The PDK used here is IHP SG13G2 with a modified .lib file: the timing, capacitance and power values were changed, while the .lef, .gds and wire RC files are unchanged. All results below are for the modified .lib, and differ from what the original PDK gives.

## config.mk

```make
export PLATFORM = ihp-sg13g2
export DESIGN_NAME = fifo_rr_merge
export DESIGN_NICKNAME = d
export VERILOG_FILES = /design/src/rtl/fifo_rr_merge.sv
export SDC_FILE = /design/constraint.sdc
export NUM_CORES = 1
export LEC_CHECK = 0
export BUFFER_PORTS_ARGS = -buffer_cell sg13g2_buf_2
export CAP_MARGIN = 30
export CORE_ASPECT_RATIO = 1.5
export CORE_MARGIN = 20
export CORE_UTILIZATION = 45
export CTS_BUF_LIST = sg13g2_buf_8 sg13g2_buf_16
export CTS_CLUSTER_SIZE = 8
export DETAILED_ROUTE_END_ITERATION = 16
export LIB_FILES = /design/modified/sg13g2_stdcell_typ_1p20V_25C.lib
export PLACE_DENSITY = 0.78
export SLEW_MARGIN = 20
export SYNTH_ARGS = -nofsm -noshare
export SYNTH_HDL_FRONTEND = slang
export SYNTH_SLANG_ARGS = --single-unit
```

## constraint.sdc

```tcl
create_clock -name clk -period 4.4 [get_ports clk]
set_clock_uncertainty 0.05 [all_clocks]
set_input_delay 0.88 -clock clk [delete_from_list [all_inputs] [get_ports clk]]
set_output_delay 0.88 -clock clk [all_outputs]
set_load 0.1 [all_outputs]
```

## src/rtl/fifo_rr_merge.sv

```systemverilog
// fifo_rr_merge: round-robin N:1 merge of FWFT FIFO read ports into one FIFO write
// port, burst-held grants, one registered output stage. Option: FIFO_RR_MERGE_TAG_EN.

module fifo_rr_merge_lane #(
  parameter int DATA_WIDTH = 32,
  parameter int SEL_W      = 2,
  parameter int IDX        = 0
) (
  input  logic                  pop_i,
  input  logic [SEL_W-1:0]      sel_i,
  input  logic                  block_i,
  input  logic [DATA_WIDTH-1:0] dout_i,
  output logic                  read_o,
  output logic [DATA_WIDTH-1:0] data_o
);
  logic hit;

  assign hit    = pop_i && (sel_i == SEL_W'(IDX));
  assign read_o = hit && !block_i;
  // zero when not selected so the top can OR-reduce all lanes
  assign data_o = hit ? dout_i : '0;
endmodule

module fifo_rr_merge #(
  parameter int NUM_IN     = 4,
  parameter int DATA_WIDTH = 32,
  parameter int MAX_BURST  = 8,
  localparam int SEL_W     = (NUM_IN > 1) ? $clog2(NUM_IN) : 1,
`ifdef FIFO_RR_MERGE_TAG_EN
  localparam int OUT_W     = DATA_WIDTH + SEL_W
`else
  localparam int OUT_W     = DATA_WIDTH
`endif
) (
  input  logic                         clk,
  input  logic                         reset,
  input  logic [NUM_IN-1:0]            in_empty_n,
  output logic [NUM_IN-1:0]            in_read,
  input  logic [NUM_IN*DATA_WIDTH-1:0] in_dout,
  input  logic                         out_full_n,
  output logic                         out_write,
  output logic [OUT_W-1:0]             out_din,
  output logic                         busy
);
  localparam int CNT_W = $clog2(MAX_BURST + 1);

  typedef enum logic {IDLE, BURST} state_e;

  state_e                            state_q, state_d;
  logic [SEL_W-1:0]                  rr_ptr_q, rr_ptr_d;
  logic [SEL_W-1:0]                  grant_q, grant_d;
  logic [CNT_W-1:0]                  cnt_q, cnt_d, cnt_inc;
  logic                              out_valid_q, out_valid_d;
  logic [OUT_W-1:0]                  out_din_q, out_din_d;
  logic                              accept, pop, cand_vld;
  logic [SEL_W-1:0]                  cand, pop_sel;
  logic [NUM_IN-1:0][DATA_WIDTH-1:0] dout_arr, lane_data;
  logic [DATA_WIDTH-1:0]             sel_data;

  function automatic logic [SEL_W-1:0] wrap_inc(input logic [SEL_W-1:0] v);
    return (v == SEL_W'(NUM_IN - 1)) ? '0 : v + 1'b1;
  endfunction

  assign dout_arr = in_dout;
  assign accept   = !out_valid_q || out_full_n;
  assign cnt_inc  = cnt_q + 1'b1;

  // first non-empty requester starting at rr_ptr, wrapping NUM_IN-1 -> 0
  always_comb begin
    logic [SEL_W-1:0] idx;
    cand_vld = 1'b0;
    cand     = rr_ptr_q;
    idx      = rr_ptr_q;
    for (int k = 0; k < NUM_IN; k++) begin
      if (!cand_vld && in_empty_n[idx]) begin
        cand_vld = 1'b1;
        cand     = idx;
      end
      idx = wrap_inc(idx);
    end
  end

  always_comb begin
    state_d  = state_q;
    rr_ptr_d = rr_ptr_q;
    grant_d  = grant_q;
    cnt_d    = cnt_q;
    pop      = 1'b0;
    pop_sel  = grant_q;
    case (state_q)
      IDLE: begin
        if (cand_vld && accept) begin
          pop     = 1'b1;
          pop_sel = cand;
          grant_d = cand;
          cnt_d   = CNT_W'(1);
          if (MAX_BURST == 1) rr_ptr_d = wrap_inc(cand);
          else                state_d  = BURST;
        end
      end
      BURST: begin
        if (!in_empty_n[grant_q]) begin
          // granted source ran dry: release, costs one bubble cycle
          state_d  = IDLE;
          rr_ptr_d = wrap_inc(grant_q);
        end else if (accept) begin
          pop   = 1'b1;
          cnt_d = cnt_inc;
          if (cnt_inc == CNT_W'(MAX_BURST)) begin
            state_d  = IDLE;
            rr_ptr_d = wrap_inc(grant_q);
          end
        end
      end
      default: state_d = IDLE;
    endcase
  end

  genvar gi;
  generate
    for (gi = 0; gi < NUM_IN; gi++) begin : g_lane
      fifo_rr_merge_lane #(
        .DATA_WIDTH (DATA_WIDTH),
        .SEL_W      (SEL_W),
        .IDX        (gi)
      ) u_lane (
        .pop_i   (pop),
        .sel_i   (pop_sel),
        .block_i (reset),
        .dout_i  (dout_arr[gi]),
        .read_o  (in_read[gi]),
        .data_o  (lane_data[gi])
      );
    end
  endgenerate

  always_comb begin
    sel_data = '0;
    for (int i = 0; i < NUM_IN; i++) sel_data = sel_data | lane_data[i];
  end

  always_comb begin
    out_valid_d = out_valid_q;
    out_din_d   = out_din_q;
    if (pop) begin
      out_valid_d = 1'b1;
`ifdef FIFO_RR_MERGE_TAG_EN
      out_din_d   = {pop_sel, sel_data};
`else
      out_din_d   = sel_data;
`endif
    end else if (out_full_n) begin
      out_valid_d = 1'b0;
    end
  end

  always_ff @(posedge clk) begin
    if (reset) begin
      state_q     <= IDLE;
      rr_ptr_q    <= '0;
      grant_q     <= '0;
      cnt_q       <= '0;
      out_valid_q <= 1'b0;
      out_din_q   <= '0;
    end else begin
      state_q     <= state_d;
      rr_ptr_q    <= rr_ptr_d;
      grant_q     <= grant_d;
      cnt_q       <= cnt_d;
      out_valid_q <= out_valid_d;
      out_din_q   <= out_din_d;
    end
  end

  assign out_write = out_valid_q;
  assign out_din   = out_din_q;
  assign busy      = (state_q == BURST) || out_valid_q;

  a_read_onehot: assert property (@(posedge clk) $onehot0(in_read));
  a_cnt_bound:   assert property (@(posedge clk) disable iff (reset) cnt_q <= CNT_W'(MAX_BURST));
endmodule

```

## ihp-sg13g2_excerpts/config.mk

```make
# From ihp-sg13g2/config.mk (excerpt)
# The design's config.mk overrides what is set with ?=.
export DONT_USE_CELLS += \
sg13g2_lgcp_1 \
sg13g2_sighold \
sg13g2_slgcp_1 \
sg13g2_dfrbp_2
export CORE_MARGIN ?= 17.5
export PLACE_DENSITY ?= 0.65
export MIN_ROUTING_LAYER    ?= Metal2
export MAX_ROUTING_LAYER    ?= Metal5
```

## ihp-sg13g2_excerpts/tech.lef

```lef
# From ihp-sg13g2/lef/sg13g2_tech.lef (excerpt)
LAYER Metal1
  TYPE ROUTING ;
  DIRECTION HORIZONTAL ;
  PITCH 0.42 ;
  WIDTH 0.16 ;
END Metal1
LAYER Metal2
  TYPE ROUTING ;
  DIRECTION VERTICAL ;
  PITCH 0.48 ;
  WIDTH 0.20 ;
END Metal2
LAYER Metal3
  TYPE ROUTING ;
  DIRECTION HORIZONTAL ;
  PITCH 0.42 ;
  WIDTH 0.20 ;
END Metal3
LAYER Metal4
  TYPE ROUTING ;
  DIRECTION VERTICAL ;
  PITCH 0.48 ;
  WIDTH 0.20 ;
END Metal4
LAYER Metal5
  TYPE ROUTING ;
  DIRECTION HORIZONTAL ;
  PITCH 0.42 ;
  WIDTH 0.20 ;
END Metal5
# From ihp-sg13g2/lef/sg13g2_stdcell.lef (excerpt)
SITE CoreSite
  CLASS CORE ;
  SIZE 0.48 BY 3.78 ;
END CoreSite
```

## ihp-sg13g2_excerpts/setRC.tcl

```tcl
# From ihp-sg13g2/setRC.tcl (excerpt)
# kohm/um and pF/um, for estimates until the routed wires are extracted.
set_layer_rc -layer Metal2 -resistance 2.53519E-03 -capacitance 1.69121E-04
set_layer_rc -layer Metal3 -resistance 1.54329E-03 -capacitance 1.82832E-04
set_layer_rc -layer Metal4 -resistance 6.31424E-04 -capacitance 1.66454E-04
set_layer_rc -layer Metal5 -resistance 6.84051E-04 -capacitance 8.57431E-05
set_wire_rc -signal -resistance 2.07259E-03 -capacitance 1.73072E-04
set_wire_rc -clock -resistance 2.48603E-03 -capacitance 1.44812E-04
```

## ihp-sg13g2_excerpts/modified/cells.lib

```liberty
/* modified .lib: these are not the original PDK's values */
/* An excerpt, not the whole library; the values are the modified ones that the flow read. Cells:
   for some kinds of gate, the type with the most instances after synthesis (run 1). It also covers
   part of the worst setup path after layout (run 1). Some of that path's arcs have their delay
   table, with only the index points near the path's slews and loads. Of an arc's conditions, only
   those that set its delay on the path are kept. The other tables are samples, cut to their first
   index points. Everything else is left out. */
/* /design/modified/sg13g2_stdcell_typ_1p20V_25C.lib (modified) */
library (sg13g2_stdcell_typ_1p20V_25C) {
  delay_model : table_lookup;
  capacitive_load_unit (1,pf);
  leakage_power_unit : "1pW";
  time_unit : "1ns";
  voltage_unit : "1V";
  nom_voltage : 1.2;
  power_lut_template (POWER_7x7ds1) {
    variable_1 : input_transition_time;
    variable_2 : total_output_net_capacitance;
  }
  lu_table_template (TIMING_DELAY_7x7ds1) {
    variable_1 : input_net_transition;
    variable_2 : total_output_net_capacitance;
  }
  power_lut_template (passive_POWER_7x1ds1) {
    variable_1 : input_transition_time;
  }
  cell (sg13g2_a21o_1) {
    area : 12.7008;
    cell_leakage_power : 140.883;
    pin (X) {
      direction : "output";
      function : "((A1*A2)+B1)";
      timing () {
        related_pin : "A1";
        timing_sense : positive_unate;
        timing_type : combinational;
        cell_rise (TIMING_DELAY_7x7ds1) {
          index_1 ("0.0186, 0.0966, 0.174");
          index_2 ("0.001, 0.0234, 0.039");
          values ( \
            "0.0815764, 0.152975, 0.197428", \
            "0.117809, 0.189334, 0.233766", \
            "0.143488, 0.216146, 0.260612" \
          );
        }
      }
      internal_power () {
        related_pin : "B1";
        rise_power (POWER_7x7ds1) {
          index_1 ("0.0186, 0.0966");
          index_2 ("0.001, 0.0234, 0.039");
          values ( \
            "0.00436025, 0.00465057, 0.00465157", \
            "0.00411187, 0.00435826, 0.00445181" \
          );
        }
      }
    }
    pin (A1) {
      direction : "input";
      capacitance : 0.00350568;
      rise_capacitance : 0.00349587;
      fall_capacitance : 0.0035155;
    }
    pin (A2) {
      direction : "input";
      capacitance : 0.00362147;
      rise_capacitance : 0.00367829;
      fall_capacitance : 0.00356463;
    }
    pin (B1) {
      direction : "input";
      capacitance : 0.0033948;
      rise_capacitance : 0.00347779;
      fall_capacitance : 0.00331183;
    }
  }
  cell (sg13g2_and2_1) {
    area : 9.072;
    cell_leakage_power : 114.216;
    pin (X) {
      direction : "output";
      function : "(A*B)";
      timing () {
        related_pin : "A";
        timing_sense : positive_unate;
        timing_type : combinational;
        cell_rise (TIMING_DELAY_7x7ds1) {
          index_1 ("0.0186, 0.0966");
          index_2 ("0.001, 0.0234");
          values ( \
            "0.0808829, 0.1648", \
            "0.120154, 0.205259" \
          );
        }
      }
    }
    pin (A) {
      direction : "input";
      capacitance : 0.0029748;
      rise_capacitance : 0.00297691;
      fall_capacitance : 0.00297267;
    }
    pin (B) {
      direction : "input";
      capacitance : 0.00296726;
      rise_capacitance : 0.00302971;
      fall_capacitance : 0.00290481;
    }
  }
  cell (sg13g2_buf_1) {
    area : 7.2576;
    cell_leakage_power : 120.246;
    pin (X) {
      direction : "output";
      function : "A";
    }
    pin (A) {
      direction : "input";
      capacitance : 0.00258026;
      rise_capacitance : 0.00261371;
      fall_capacitance : 0.00254682;
    }
  }
  cell (sg13g2_buf_2) {
    area : 9.072;
    pin (X) {
      direction : "output";
      function : "A";
      timing () {
        related_pin : "A";
        timing_sense : positive_unate;
        timing_type : combinational;
        cell_rise (TIMING_DELAY_7x7ds1) {
          index_1 ("0.0966, 0.174, 0.3294");
          index_2 ("0.0468, 0.078, 0.1296");
          values ( \
            "0.26191, 0.33142, 0.445742", \
            "0.302782, 0.372399, 0.486863", \
            "0.36525, 0.433733, 0.547531" \
          );
        }
      }
    }
    pin (A) {
      direction : "input";
      capacitance : 0.00298596;
      rise_capacitance : 0.00303582;
      fall_capacitance : 0.00293609;
    }
  }
  cell (sg13g2_dfrbpq_1) {
    area : 48.9888;
    cell_leakage_power : 413.518;
    pin (Q) {
      direction : "output";
      function : "IQ";
      timing () {
        related_pin : "CLK";
        timing_sense : non_unate;
        timing_type : rising_edge;
        cell_rise (TIMING_DELAY_7x7ds1) {
          index_1 ("0.0186, 0.0966");
          index_2 ("0.001, 0.0234");
          values ( \
            "0.243847, 0.345627", \
            "0.302457, 0.405135" \
          );
        }
      }
    }
    pin (CLK) {
      direction : "input";
      capacitance : 0.00282507;
      rise_capacitance : 0.00302874;
      fall_capacitance : 0.00258746;
      internal_power () {
        rise_power (passive_POWER_7x1ds1) {
          index_1 ("0.0186, 0.0966");
          values ( \
            "0.0082851, 0.00799537" \
          );
        }
      }
    }
    pin (D) {
      direction : "input";
      capacitance : 0.00144801;
      rise_capacitance : 0.00143772;
      fall_capacitance : 0.00145831;
    }
    pin (RESET_B) {
      direction : "input";
      capacitance : 0.00518839;
      rise_capacitance : 0.00519852;
      fall_capacitance : 0.00517995;
    }
    ff (IQ,IQN) {
      clear : "RESET_B'";
      clocked_on : "CLK";
      next_state : "D";
    }
  }
  cell (sg13g2_inv_1) {
    area : 5.4432;
    cell_leakage_power : 45.9923;
    pin (Y) {
      direction : "output";
      function : "!(A)";
      timing () {
        related_pin : "A";
        timing_sense : negative_unate;
        timing_type : combinational;
        cell_rise (TIMING_DELAY_7x7ds1) {
          index_1 ("0.0186, 0.0966, 0.174");
          index_2 ("0.001, 0.0234, 0.039");
          values ( \
            "0.0263228, 0.108668, 0.164015", \
            "0.0509868, 0.163045, 0.220598", \
            "0.0633079, 0.206118, 0.270383" \
          );
        }
      }
    }
    pin (A) {
      direction : "input";
      capacitance : 0.00369901;
      rise_capacitance : 0.00376577;
      fall_capacitance : 0.00363227;
    }
  }
  cell (sg13g2_mux4_1) {
    area : 38.1024;
    cell_leakage_power : 297.584;
    pin (X) {
      direction : "output";
      function : "(A0*(!S0*!S1))+(A1*(S0*!S1))+(A2*(!S0*S1))+(A3*(S0*S1))";
      timing () {
        related_pin : "A0";
        timing_sense : positive_unate;
        timing_type : combinational;
        cell_rise (TIMING_DELAY_7x7ds1) {
          index_1 ("0.0186, 0.0966");
          index_2 ("0.001, 0.0234");
          values ( \
            "0.155367, 0.245408", \
            "0.192604, 0.282797" \
          );
        }
      }
      internal_power () {
        related_pin : "S1";
        rise_power (POWER_7x7ds1) {
          index_1 ("0.0186, 0.0966");
          index_2 ("0.001, 0.0234, 0.039");
          values ( \
            "0.0050568, 0.00526026, 0.00529133", \
            "0.00525631, 0.00550274, 0.00551893" \
          );
        }
      }
    }
    pin (A0) {
      direction : "input";
      capacitance : 0.00345018;
      rise_capacitance : 0.00350409;
      fall_capacitance : 0.00339626;
    }
    pin (A1) {
      direction : "input";
      capacitance : 0.00342208;
      rise_capacitance : 0.00347268;
      fall_capacitance : 0.00337149;
    }
    pin (A2) {
      direction : "input";
      capacitance : 0.0034485;
      rise_capacitance : 0.00350027;
      fall_capacitance : 0.00339673;
    }
    pin (A3) {
      direction : "input";
      capacitance : 0.00352508;
      rise_capacitance : 0.0035754;
      fall_capacitance : 0.00347475;
    }
    pin (S0) {
      direction : "input";
      capacitance : 0.0102285;
      rise_capacitance : 0.01219;
      fall_capacitance : 0.00826696;
    }
    pin (S1) {
      direction : "input";
      capacitance : 0.00622238;
      rise_capacitance : 0.00629089;
      fall_capacitance : 0.00615387;
    }
  }
  cell (sg13g2_nand2b_1) {
    area : 9.072;
    pin (Y) {
      direction : "output";
      function : "!(!A_N*B)";
      timing () {
        related_pin : "A_N";
        timing_sense : positive_unate;
        timing_type : combinational;
        cell_fall (TIMING_DELAY_7x7ds1) {
          index_1 ("0.0186, 0.0966, 0.174");
          index_2 ("0.001, 0.0234");
          values ( \
            "0.101493, 0.257071", \
            "0.15367, 0.310209", \
            "0.186041, 0.343061" \
          );
        }
      }
    }
    pin (A_N) {
      direction : "input";
      capacitance : 0.00322874;
      rise_capacitance : 0.00327182;
      fall_capacitance : 0.00318565;
    }
    pin (B) {
      direction : "input";
      capacitance : 0.00435653;
      rise_capacitance : 0.00452694;
      fall_capacitance : 0.00418614;
    }
  }
  cell (sg13g2_nand3_1) {
    area : 9.072;
    cell_leakage_power : 100.263;
    pin (Y) {
      direction : "output";
      function : "!(A*B*C)";
    }
    pin (A) {
      direction : "input";
      capacitance : 0.00414687;
      rise_capacitance : 0.00419867;
      fall_capacitance : 0.00409507;
    }
    pin (B) {
      direction : "input";
      capacitance : 0.00433367;
      rise_capacitance : 0.00448547;
      fall_capacitance : 0.00418186;
    }
    pin (C) {
      direction : "input";
      capacitance : 0.00429;
      rise_capacitance : 0.00446436;
      fall_capacitance : 0.00411565;
    }
  }
  cell (sg13g2_nor2_1) {
    area : 7.2576;
    cell_leakage_power : 80.4358;
    pin (Y) {
      direction : "output";
      function : "!(A+B)";
    }
    pin (A) {
      direction : "input";
      capacitance : 0.0035576;
      rise_capacitance : 0.00352425;
      fall_capacitance : 0.00359094;
    }
    pin (B) {
      direction : "input";
      capacitance : 0.0034153;
      rise_capacitance : 0.00350154;
      fall_capacitance : 0.00332905;
    }
  }
  cell (sg13g2_nor4_2) {
    area : 21.7728;
    pin (Y) {
      direction : "output";
      function : "!(A+B+C+D)";
      timing () {
        related_pin : "B";
        timing_sense : negative_unate;
        timing_type : combinational;
        cell_rise (TIMING_DELAY_7x7ds1) {
          index_1 ("0.0966, 0.174, 0.3294");
          index_2 ("0.001, 0.0468");
          values ( \
            "0.221377, 0.685285", \
            "0.249117, 0.720959", \
            "0.287339, 0.788604" \
          );
        }
      }
    }
    pin (A) {
      direction : "input";
      capacitance : 0.00673789;
      rise_capacitance : 0.00666005;
      fall_capacitance : 0.00681572;
    }
    pin (B) {
      direction : "input";
      capacitance : 0.00668908;
      rise_capacitance : 0.00666878;
      fall_capacitance : 0.00670936;
    }
    pin (C) {
      direction : "input";
      capacitance : 0.00663631;
      rise_capacitance : 0.00666918;
      fall_capacitance : 0.00660344;
    }
    pin (D) {
      direction : "input";
      capacitance : 0.00647474;
      rise_capacitance : 0.00669086;
      fall_capacitance : 0.00625863;
    }
  }
  cell (sg13g2_o21ai_1) {
    area : 9.072;
    cell_leakage_power : 73.4512;
    pin (Y) {
      direction : "output";
      function : "!((A1+A2)*B1)";
      timing () {
        related_pin : "B1";
        timing_sense : negative_unate;
        timing_type : combinational;
        when : "(!A1 * A2)";
        cell_rise (TIMING_DELAY_7x7ds1) {
          index_1 ("0.0966, 0.174");
          index_2 ("0.0234, 0.039, 0.0648");
          values ( \
            "0.216466, 0.295001, 0.42223", \
            "0.269672, 0.354639, 0.484734" \
          );
        }
      }
    }
    pin (A1) {
      direction : "input";
      capacitance : 0.00343898;
      rise_capacitance : 0.00353346;
      fall_capacitance : 0.0033445;
    }
    pin (A2) {
      direction : "input";
      capacitance : 0.00340741;
      rise_capacitance : 0.00359809;
      fall_capacitance : 0.00321673;
    }
    pin (B1) {
      direction : "input";
      capacitance : 0.00327382;
      rise_capacitance : 0.00336561;
      fall_capacitance : 0.00318203;
    }
  }
  cell (sg13g2_or2_1) {
    area : 9.072;
    cell_leakage_power : 111.448;
    pin (X) {
      direction : "output";
      function : "(A+B)";
      timing () {
        related_pin : "A";
        timing_sense : positive_unate;
        timing_type : combinational;
        cell_rise (TIMING_DELAY_7x7ds1) {
          index_1 ("0.0186, 0.0966");
          index_2 ("0.001, 0.0234, 0.039");
          values ( \
            "0.077786, 0.168831, 0.228768", \
            "0.129072, 0.220839, 0.280849" \
          );
        }
      }
    }
    pin (A) {
      direction : "input";
      capacitance : 0.00274031;
      rise_capacitance : 0.00272982;
      fall_capacitance : 0.00275079;
    }
    pin (B) {
      direction : "input";
      capacitance : 0.0025498;
      rise_capacitance : 0.00260735;
      fall_capacitance : 0.00249225;
    }
  }
  cell (sg13g2_tiehi) {
    area : 7.2576;
    cell_leakage_power : 62.1307;
    pin (L_HI) {
      direction : "output";
      function : "1";
    }
  }
  cell (sg13g2_xor2_1) {
    area : 14.5152;
    cell_leakage_power : 153.398;
    pin (X) {
      direction : "output";
      function : "(A^B)";
      timing () {
        related_pin : "A";
        timing_sense : non_unate;
        timing_type : combinational;
        cell_rise (TIMING_DELAY_7x7ds1) {
          index_1 ("0.0186, 0.0966");
          index_2 ("0.001, 0.0234, 0.039");
          values ( \
            "0.0863275, 0.28028, 0.413119", \
            "0.128389, 0.328937, 0.462208" \
          );
        }
      }
    }
    pin (A) {
      direction : "input";
      capacitance : 0.00620489;
      rise_capacitance : 0.00627874;
      fall_capacitance : 0.00613103;
    }
    pin (B) {
      direction : "input";
      capacitance : 0.00554646;
      rise_capacitance : 0.00563411;
      fall_capacitance : 0.00545881;
    }
  }
}
```

# results with the modified .lib
# Use of the excerpt's cells after synthesis (run 1)
# cell_type count total_area_um2
set synth_cells_by_type {}
lappend synth_cells_by_type {dfrbpq_1 42 2057.5}
lappend synth_cells_by_type {a21o_1 35 444.5}
lappend synth_cells_by_type {mux4_1 33 1257.4}
lappend synth_cells_by_type {and2_1 32 290.3}
lappend synth_cells_by_type {nor2_1 15 108.9}
lappend synth_cells_by_type {buf_1 11 79.8}
lappend synth_cells_by_type {o21ai_1 7 63.5}
lappend synth_cells_by_type {inv_1 7 38.1}
lappend synth_cells_by_type {nand3_1 4 36.3}
lappend synth_cells_by_type {nand2b_1 3 27.2}
lappend synth_cells_by_type {or2_1 2 18.1}
lappend synth_cells_by_type {nor4_2 1 21.8}
lappend synth_cells_by_type {xor2_1 1 14.5}
lappend synth_cells_by_type {buf_2 1 9.1}
lappend synth_cells_by_type {tiehi 1 7.3}
lappend synth_cells_by_type {{other types (16)} 39 595.0}
lappend synth_cells_by_type {total 234 5069.4}

# Cell delays on the worst setup path of the routed design (run 1)
# Loads are pin plus wire capacitance. Wire resistance can move a delay away from a plain table lookup.
dict set report layout_path_start {
  kind {input to output}
  input_arrival_ns 0.8800
}
# cell_type arc edge_in_out wire_delay_in_ns in_slew_ns fanout output_load_pF arc_delay_ns out_arrival_ns
set layout_path_arcs {}
lappend layout_path_arcs {buf_2 {A -> X} {fall -> fall} 0.0000 0.0001 6 0.0328 0.1509 1.0309}
lappend layout_path_arcs {nor4_2 {B -> Y} {fall -> rise} 0.0001 0.0980 3 0.0204 0.4181 1.4492}
lappend layout_path_arcs {nor3_2 {C -> Y} {rise -> fall} 0.0003 0.3791 4 0.0179 0.2108 1.6602}
lappend layout_path_arcs {nand2b_1 {A_N -> Y} {fall -> fall} 0.0001 0.1585 1 0.0057 0.2125 1.8728}
lappend layout_path_arcs {o21ai_1 {B1 -> Y} {fall -> rise} 0.0001 0.1021 6 0.0314 0.2608 2.1337}
lappend layout_path_arcs {nor2b_1 {B_N -> Y} {rise -> rise} 0.0002 0.4885 2 0.0061 0.3522 2.4861}
lappend layout_path_arcs {nor2b_1 {B_N -> Y} {rise -> rise} 0.0000 0.1361 1 0.0052 0.2366 2.7228}
lappend layout_path_arcs {buf_2 {A -> X} {rise -> rise} 0.0000 0.1096 1 0.1033 0.3931 3.1160}
dict set report layout_capture {
  arrival_time_ns 3.1178
  required_time_ns 3.4700
  setup_slack_ns 0.3522
}

# results with the modified .lib
==> impl_metrics.csv, run 1 <==
group,metric,value,unit
run,drv_cap,0,
route,detail_route.drc_violations,0,
cts,root_buffer,"buf_8",
yosys,synthesis.area,5070,µm²
setup_path,critPathMaxStageDelay,420,ps
final_layout,fin_nets,595,
final_layout,area.growth.synth_to_final,38.0,%
setup_path,crit_type,"in -> out",
cts,ctsHoldBuffers,0,
sta,timing.fmax,247,MHz
yosys,synth-seq-cells,42,
route,drt_iter0_drc,107,
route,route.metal3.wl,5010,µm
power_and_ir_drop,report.power.total,1.18,mW
sta,holdWs,452,ps
floorplanning,core_area,10800,µm²
power_and_ir_drop,irDropWorstVdd,0.00179,V
yosys,yosys.cell_types.count,31,
cts,clock_tree.htree_level_count,3,
route,vias,2504,
route,wl_per_cell,29.4,µm
setup_path,timing.critical_path.cells,"buf_2 -> nor4_2 -> nor3_2 -> nand2b_1 -> o21ai_1 -> nor2b_1 -> nor2b_1 -> buf_2",
floorplanning,fp-row-count,33,
setup_path,crit_path_start_kind,"primary input",
cts,clk_transition_reported_paths,50,ps
floorplanning,floorplan.tapcells,0,
place,port_buffers,172,
place,finalWeightedCongestion,0.616,
setup_path,cp.required,3470,ps
power_and_ir_drop,cellPowerDensity,168,nW/µm²
grt,global_route.overflow_total,0,
grt,grt.total_usage,0.0866,
route,vias_per_cell,5.40,
route,detail-route-antenna-nets,0,
route,detail_route.wirelength.metal2,8440,µm
setup_path,critical_path.endpoint_type,"output port",
sta,finalWorstSetupSlack,352,ps
cts,clkLatencyLatePin,310,ps
yosys,synth_cells,234,
sta,timing.max_slew.rel_slack,0.705,
yosys,synth_top_cell_area_share,0.406,
route,route.metal4.wl,186,µm
route,detail_route.first_pass.iterations,4,
yosys,sequential_area_share_after_synthesis,0.406,
yosys,yosys-top-cells-area,"dfrbpq_1 41%, mux4_1 25%, a21o_1 8.8%, and2_1 5.7%, buf_16 2.7%",
final_layout,finalCoreUtilization,0.649,
yosys,dominantRegCellSynth,"dfrbpq_1",
route,totalWireLength,13600,µm
yosys,synth_top_cells_by_count,"42 x dfrbpq_1, 35 x a21o_1, 33 x mux4_1",
grt,grt_pass1_vias,2702,
sta,rsz_0062_raised_after_global_routing,"false",
floorplanning,die_area,21500,µm²
sta,worstMarginPinSlew,740,ps
place,dp_worst_setup_slack,335,ps
sta,finalSetupViolations,0,
floorplanning,chipWidth,127,µm
cts,cts_inserted_buffers,9,
yosys,yosysWarningCount,1,
sta,final_total_negative_setup_slack,0,ps
cts,cts.repair_timing.setup_buffer_count,0,
floorplanning,fp.dieH,170,µm
grt,grt_first_pass_wirelength,19900,µm
sta,finalCritPeriodShare,0.920,
run_status,outcome,"finished, final reports clean",
final_layout,insertedDiodeCount,0,
final_layout,drive_above_1_share,0.409,
cts,cells_resized_by_post_cts_repair,0,
floorplanning,io_pins,173,
grt,initial_antenna_violation_count,0,
sta,final_max_slew_viol_count,0,
yosys,post_synthesis_area_per_instance,21.7,µm²
yosys,most_area_hungry_cell_type_in_the_yosys_netlist,"dfrbpq_1",
setup_path,timing.critical_path.slowest_stage_cell,"nor4_2",
sta,timing.final.hold_violations,0,
place,place_hpwl,11800,µm
worst_hold_path,worstHoldPathType,"reg -> reg",
sta,fanout_violations,0,
setup_path,worst_ep_arrival_time,3120,ps
setup_path,worstPathMaxFanout,6,
grt,grt_max_degree,9,
cts,number_of_buffers_on_the_longest_clock_path,2,
cts,cts_tree,"built",
yosys,cell_with_the_most_instances_after_synthesis,"dfrbpq_1",
floorplanning,floorplan.initialDensity,0.470,
sta,layout_min_cycle_time,4050,ps
cts,number_of_sinks_on_the_clock_net,42,
power_and_ir_drop,p_leak,288,nW
[final cells by class]
| cell class | instances | area [µm²] |
|---|---|---|
| Clock inverter | 6 | 32.7 |
| Clock buffer | 9 | 212 |
| Inverter | 7 | 38.1 |
| Fill cell | 551 | 3780 |
| Timing Repair Buffer | 194 | 1730 |
| Tie cell | 42 | 305 |
| Sequential cell | 42 | 2060 |
| Multi-Input combinational cell | 164 | 2620 |
[where the power goes]
group          total, mW  switching, mW  internal, mW
registers          0.470         0.0245         0.445
logic              0.512          0.351         0.160
clock network      0.194          0.105        0.0890
[flip-flops by register name, summed over array words and instances (netlist names)]
signal,count
grant_q,2
rr_ptr_q,2
state_q,1
cnt_q,4
out_write,1
out_din,32
[final timing paths]
path | slack, ps | from | end | cells past startpoint
setup / recovery | 350 | in_empty_n[0] | in_read[1] | 8
hold / removal | 450 | out_din[12] | out_din[12] | 2
setup reg to reg | 1070 | out_write | out_din[28] | 9
hold reg to reg | 450 | out_din[12] | out_din[12] | 2
[worst max-delay path: cells and delay by family]
kind / cells / cell delay, ps
AOI/OAI and AO/OA: 1 / 260
and+or+nand+nor: 5 / 1430
buffers and inverters: 2 / 540
[metrics by stage]
step	cell area [µm²]	instances
after global placement	6750	449
final	6990	464
after floorplan	5370	275
after detailed placement	6750	449
after global routing	6990	464
after CTS	6990	464
[metal layers]
layer | global-route usage | up-vias | part of all wire
Metal1 | - | 1342 | -
Metal2 | 0.247 | 1136 | 0.62
Metal3 | 0.116 | 26 | 0.37
Metal4 | 0 | 0 | 0.014
Metal5 | 0 | - | 0
[layout by cell type, fill, tap and decap left out, types with 9 or more instances in the layout]
master and n:
a21o_1 35, tiehi 42, buf_1 19, nor2_1 15
and2_1 32, mux4_1 33, inv_1 13, dfrbpq_1 42
buf_8 9, buf_2 175
[cells by family after synthesis]
family | Yosys count | synth area share
flops | 42 | 0.406
compound gates | 52 | 0.122
xor+xnor | 1 | 0.00286
simple gates | 77 | 0.141
buf+inv | 27 | 0.0752
mux | 34 | 0.252
other cells | 1 | 0.00143
(Power assumes the default switching activity.)
==> run 2, diff against run 1 <==
- CORE_MARGIN: 20 -> 18
- CORE_UTILIZATION: 45 -> 28
- PLACE_DENSITY: 0.78 -> 0.52
# results with the modified .lib
==> run 2 against run 1 <==
Against the previous run: setup slack improved by 100 ps; sequential share of layout area fell by 0.11 points; clock power rose by 4%; register-to-register slack improved by 140 ps; hold slack barely moved; maximum frequency grew 2.5%; largest power group unchanged.
==> impl_metrics.csv, run 2 (synthesized netlist as in run 1, its figures left out) <==
group,metric,value,unit
run_status,outcome,"finished, final reports clean",
grt,metal2_usage,0.173,
sta,worstMarginPinSlew,730,ps
route,vias_per_cell,5.27,
route,vias,2466,
cts,clock_tree.htree_level_count,3,
place,dpl.cell_count,453,
power_and_ir_drop,power.switching_fraction,0.412,
setup_path,worst_ep_arrival_time,3020,ps
place,dp_worst_setup_slack,445,ps
final_layout,final_common_cell,"buf_2",
power_and_ir_drop,irDropWorstVdd,0.00161,V
power_and_ir_drop,seq_pwr_share,0.397,
sta,finalWorstSetupSlack,453,ps
floorplanning,fp-row-count,43,
place,port_buffers,172,
setup_path,critical_path.endpoint_type,"output port",
final_layout,area.growth.synth_to_final,38.5,%
grt,global_route.overflow_total,0,
final_layout,layout_filler_cell_count,1116,
setup_path,reg2reg_setup_slack,1210,ps
power_and_ir_drop,cellPowerDensity,169,nW/µm²
grt,initial_antenna_violation_count,0,
final_layout,number_of_flip_flops_in_the_largest_register,32,
sta,timing.final.hold_violations,0,
final_layout,mostFrequentLayoutCells,"174 x buf_2, 42 x dfrbpq_1, 42 x tiehi, 35 x a21o_1, 33 x mux4_1",
floorplanning,core_area,17800,µm²
cts,clkLatencyLatePin,320,ps
power_and_ir_drop,combinationalPowerShare,0.432,
cts,cts.repair_timing.setup_buffer_count,0,
final_layout,drive_above_1_share,0.404,
floorplanning,floorplan.tapcells,0,
cts,root_buffer,"buf_8",
grt,grt_first_pass_wirelength,19900,µm
power_and_ir_drop,switching_power,0.488,mW
power_and_ir_drop,clock_power_share,0.170,
route,wl_per_cell,29.2,µm
floorplanning,chipWidth,146,µm
grt,grt_pass1_vias,2708,
grt,grt_max_degree,9,
grt,grt.total_usage,0.0627,
sta,finalSetupViolations,0,
power_and_ir_drop,power_report.internal_total,0.695,mW
grt,grt_util_metal3,0.0894,
setup_path,cp.required,3470,ps
cts,ctsHoldBuffers,0,
run,drv_cap,0,
route,totalWireLength,13700,µm
cts,number_of_buffers_on_the_longest_clock_path,2,
floorplanning,floorplan.initialDensity,0.285,
sta,layout_min_cycle_time,3950,ps
floorplanning,io_pins,173,
grt,grt_busiest_layer,"Metal2",
floorplanning,fp.dieH,201,µm
floorplanning,die_area,29300,µm²
sta,finalCritPeriodShare,0.897,
route,detail-route-antenna-nets,0,
place,place_hpwl,11800,µm
sta,timing.fmax,253,MHz
power_and_ir_drop,p_leak,749,nW
setup_path,crit_path_start_kind,"primary input",
cts,cts_inserted_buffers,9,
final_layout,fin_cells,468,
sta,timing.max_slew.rel_slack,0.709,
route,detail_route.drc_violations,0,
final_layout,fin_nets,599,
worst_hold_path,worstHoldPathType,"reg -> reg",
final_layout,insertedDiodeCount,0,
route,drt_iter0_drc,80,
setup_path,crit_type,"in -> out",
cts,cts_tree,"built",
cts,cells_resized_by_post_cts_repair,0,
cts,clk_transition_reported_paths,50,ps
sta,fanout_violations,0,
place,finalWeightedCongestion,0.590,
sta,final_total_negative_setup_slack,0,ps
setup_path,worstPathMaxFanout,7,
grt,gr-usage-metal4,0,
cts,number_of_sinks_on_the_clock_net,42,
route,detail_route.first_pass.iterations,4,
sta,final_max_slew_viol_count,0,
sta,rsz_0062_raised_after_global_routing,"false",
## run 2: cell types whose count changed in the layout (fill, tap and decap cells not counted), sizes merged
cell / delta
buf: +4
## run 2: critical path: stages
cell,delay (ps)
buf_2,150
nor4_2,390
nor3_2,210
nand2b_1,200
o21ai_1,240
nor2b_1,330
nor2b_1,220
buf_2,390
## run 2: final timing paths
path            startpoint     endpoint  cells past startpoint
max          in_empty_n[0]   in_read[1]                      8
min            out_din[21]  out_din[21]                      2
max reg2reg      out_write  out_din[10]                      8
min reg2reg    out_din[21]  out_din[21]                      2
## run 2: metrics by stage
| stage | utilization | total power [mW] | instance area [µm²] | hold slack (ps) |
|---|---|---|---|---|
| 2_1_floorplan | - | 0.899 | 5370 | 427 |
| 3_3_place_gp | 0.381 | 0.990 | 6780 | 431 |
| 3_5_place_dp | 0.381 | 0.993 | 6780 | 429 |
| 4_1_cts | 0.395 | 1.20 | 7020 | 454 |
| 5_1_grt | 0.395 | 1.24 | 7020 | 464 |
| 6_report | 0.395 | 1.18 | 7020 | 453 |
## run 2: metal layers
metal / vias up / part of all wire / wire length (µm)
Metal1: 1356 / - / -
Metal2: 1092 / 0.60 / 8200
Metal3: 18 / 0.39 / 5360
Metal4: 0 / 0.0083 / 114
Metal5: - / 0 / 0
## run 2: cell type report
cell class | instances | area (µm²) | area share
clock inverter | 6 | 32.7 | 0.00465
multi-input combinational | 164 | 2620 | 0.374
clock buffer | 9 | 212 | 0.0302
tie | 42 | 305 | 0.0434
inverter | 7 | 38.1 | 0.00543
sequential | 42 | 2060 | 0.293
timing repair buffer | 198 | 1750 | 0.250
## run 2: power by group through the flow
stage	Clock, mW	Combinational, mW	Sequential [mW]
after floorplan	0	0.248	0.651
after global placement	0	0.515	0.475
after detailed placement	0	0.516	0.477
after CTS	0.210	0.518	0.471
after global routing	0.225	0.541	0.475
final	0.202	0.512	0.470
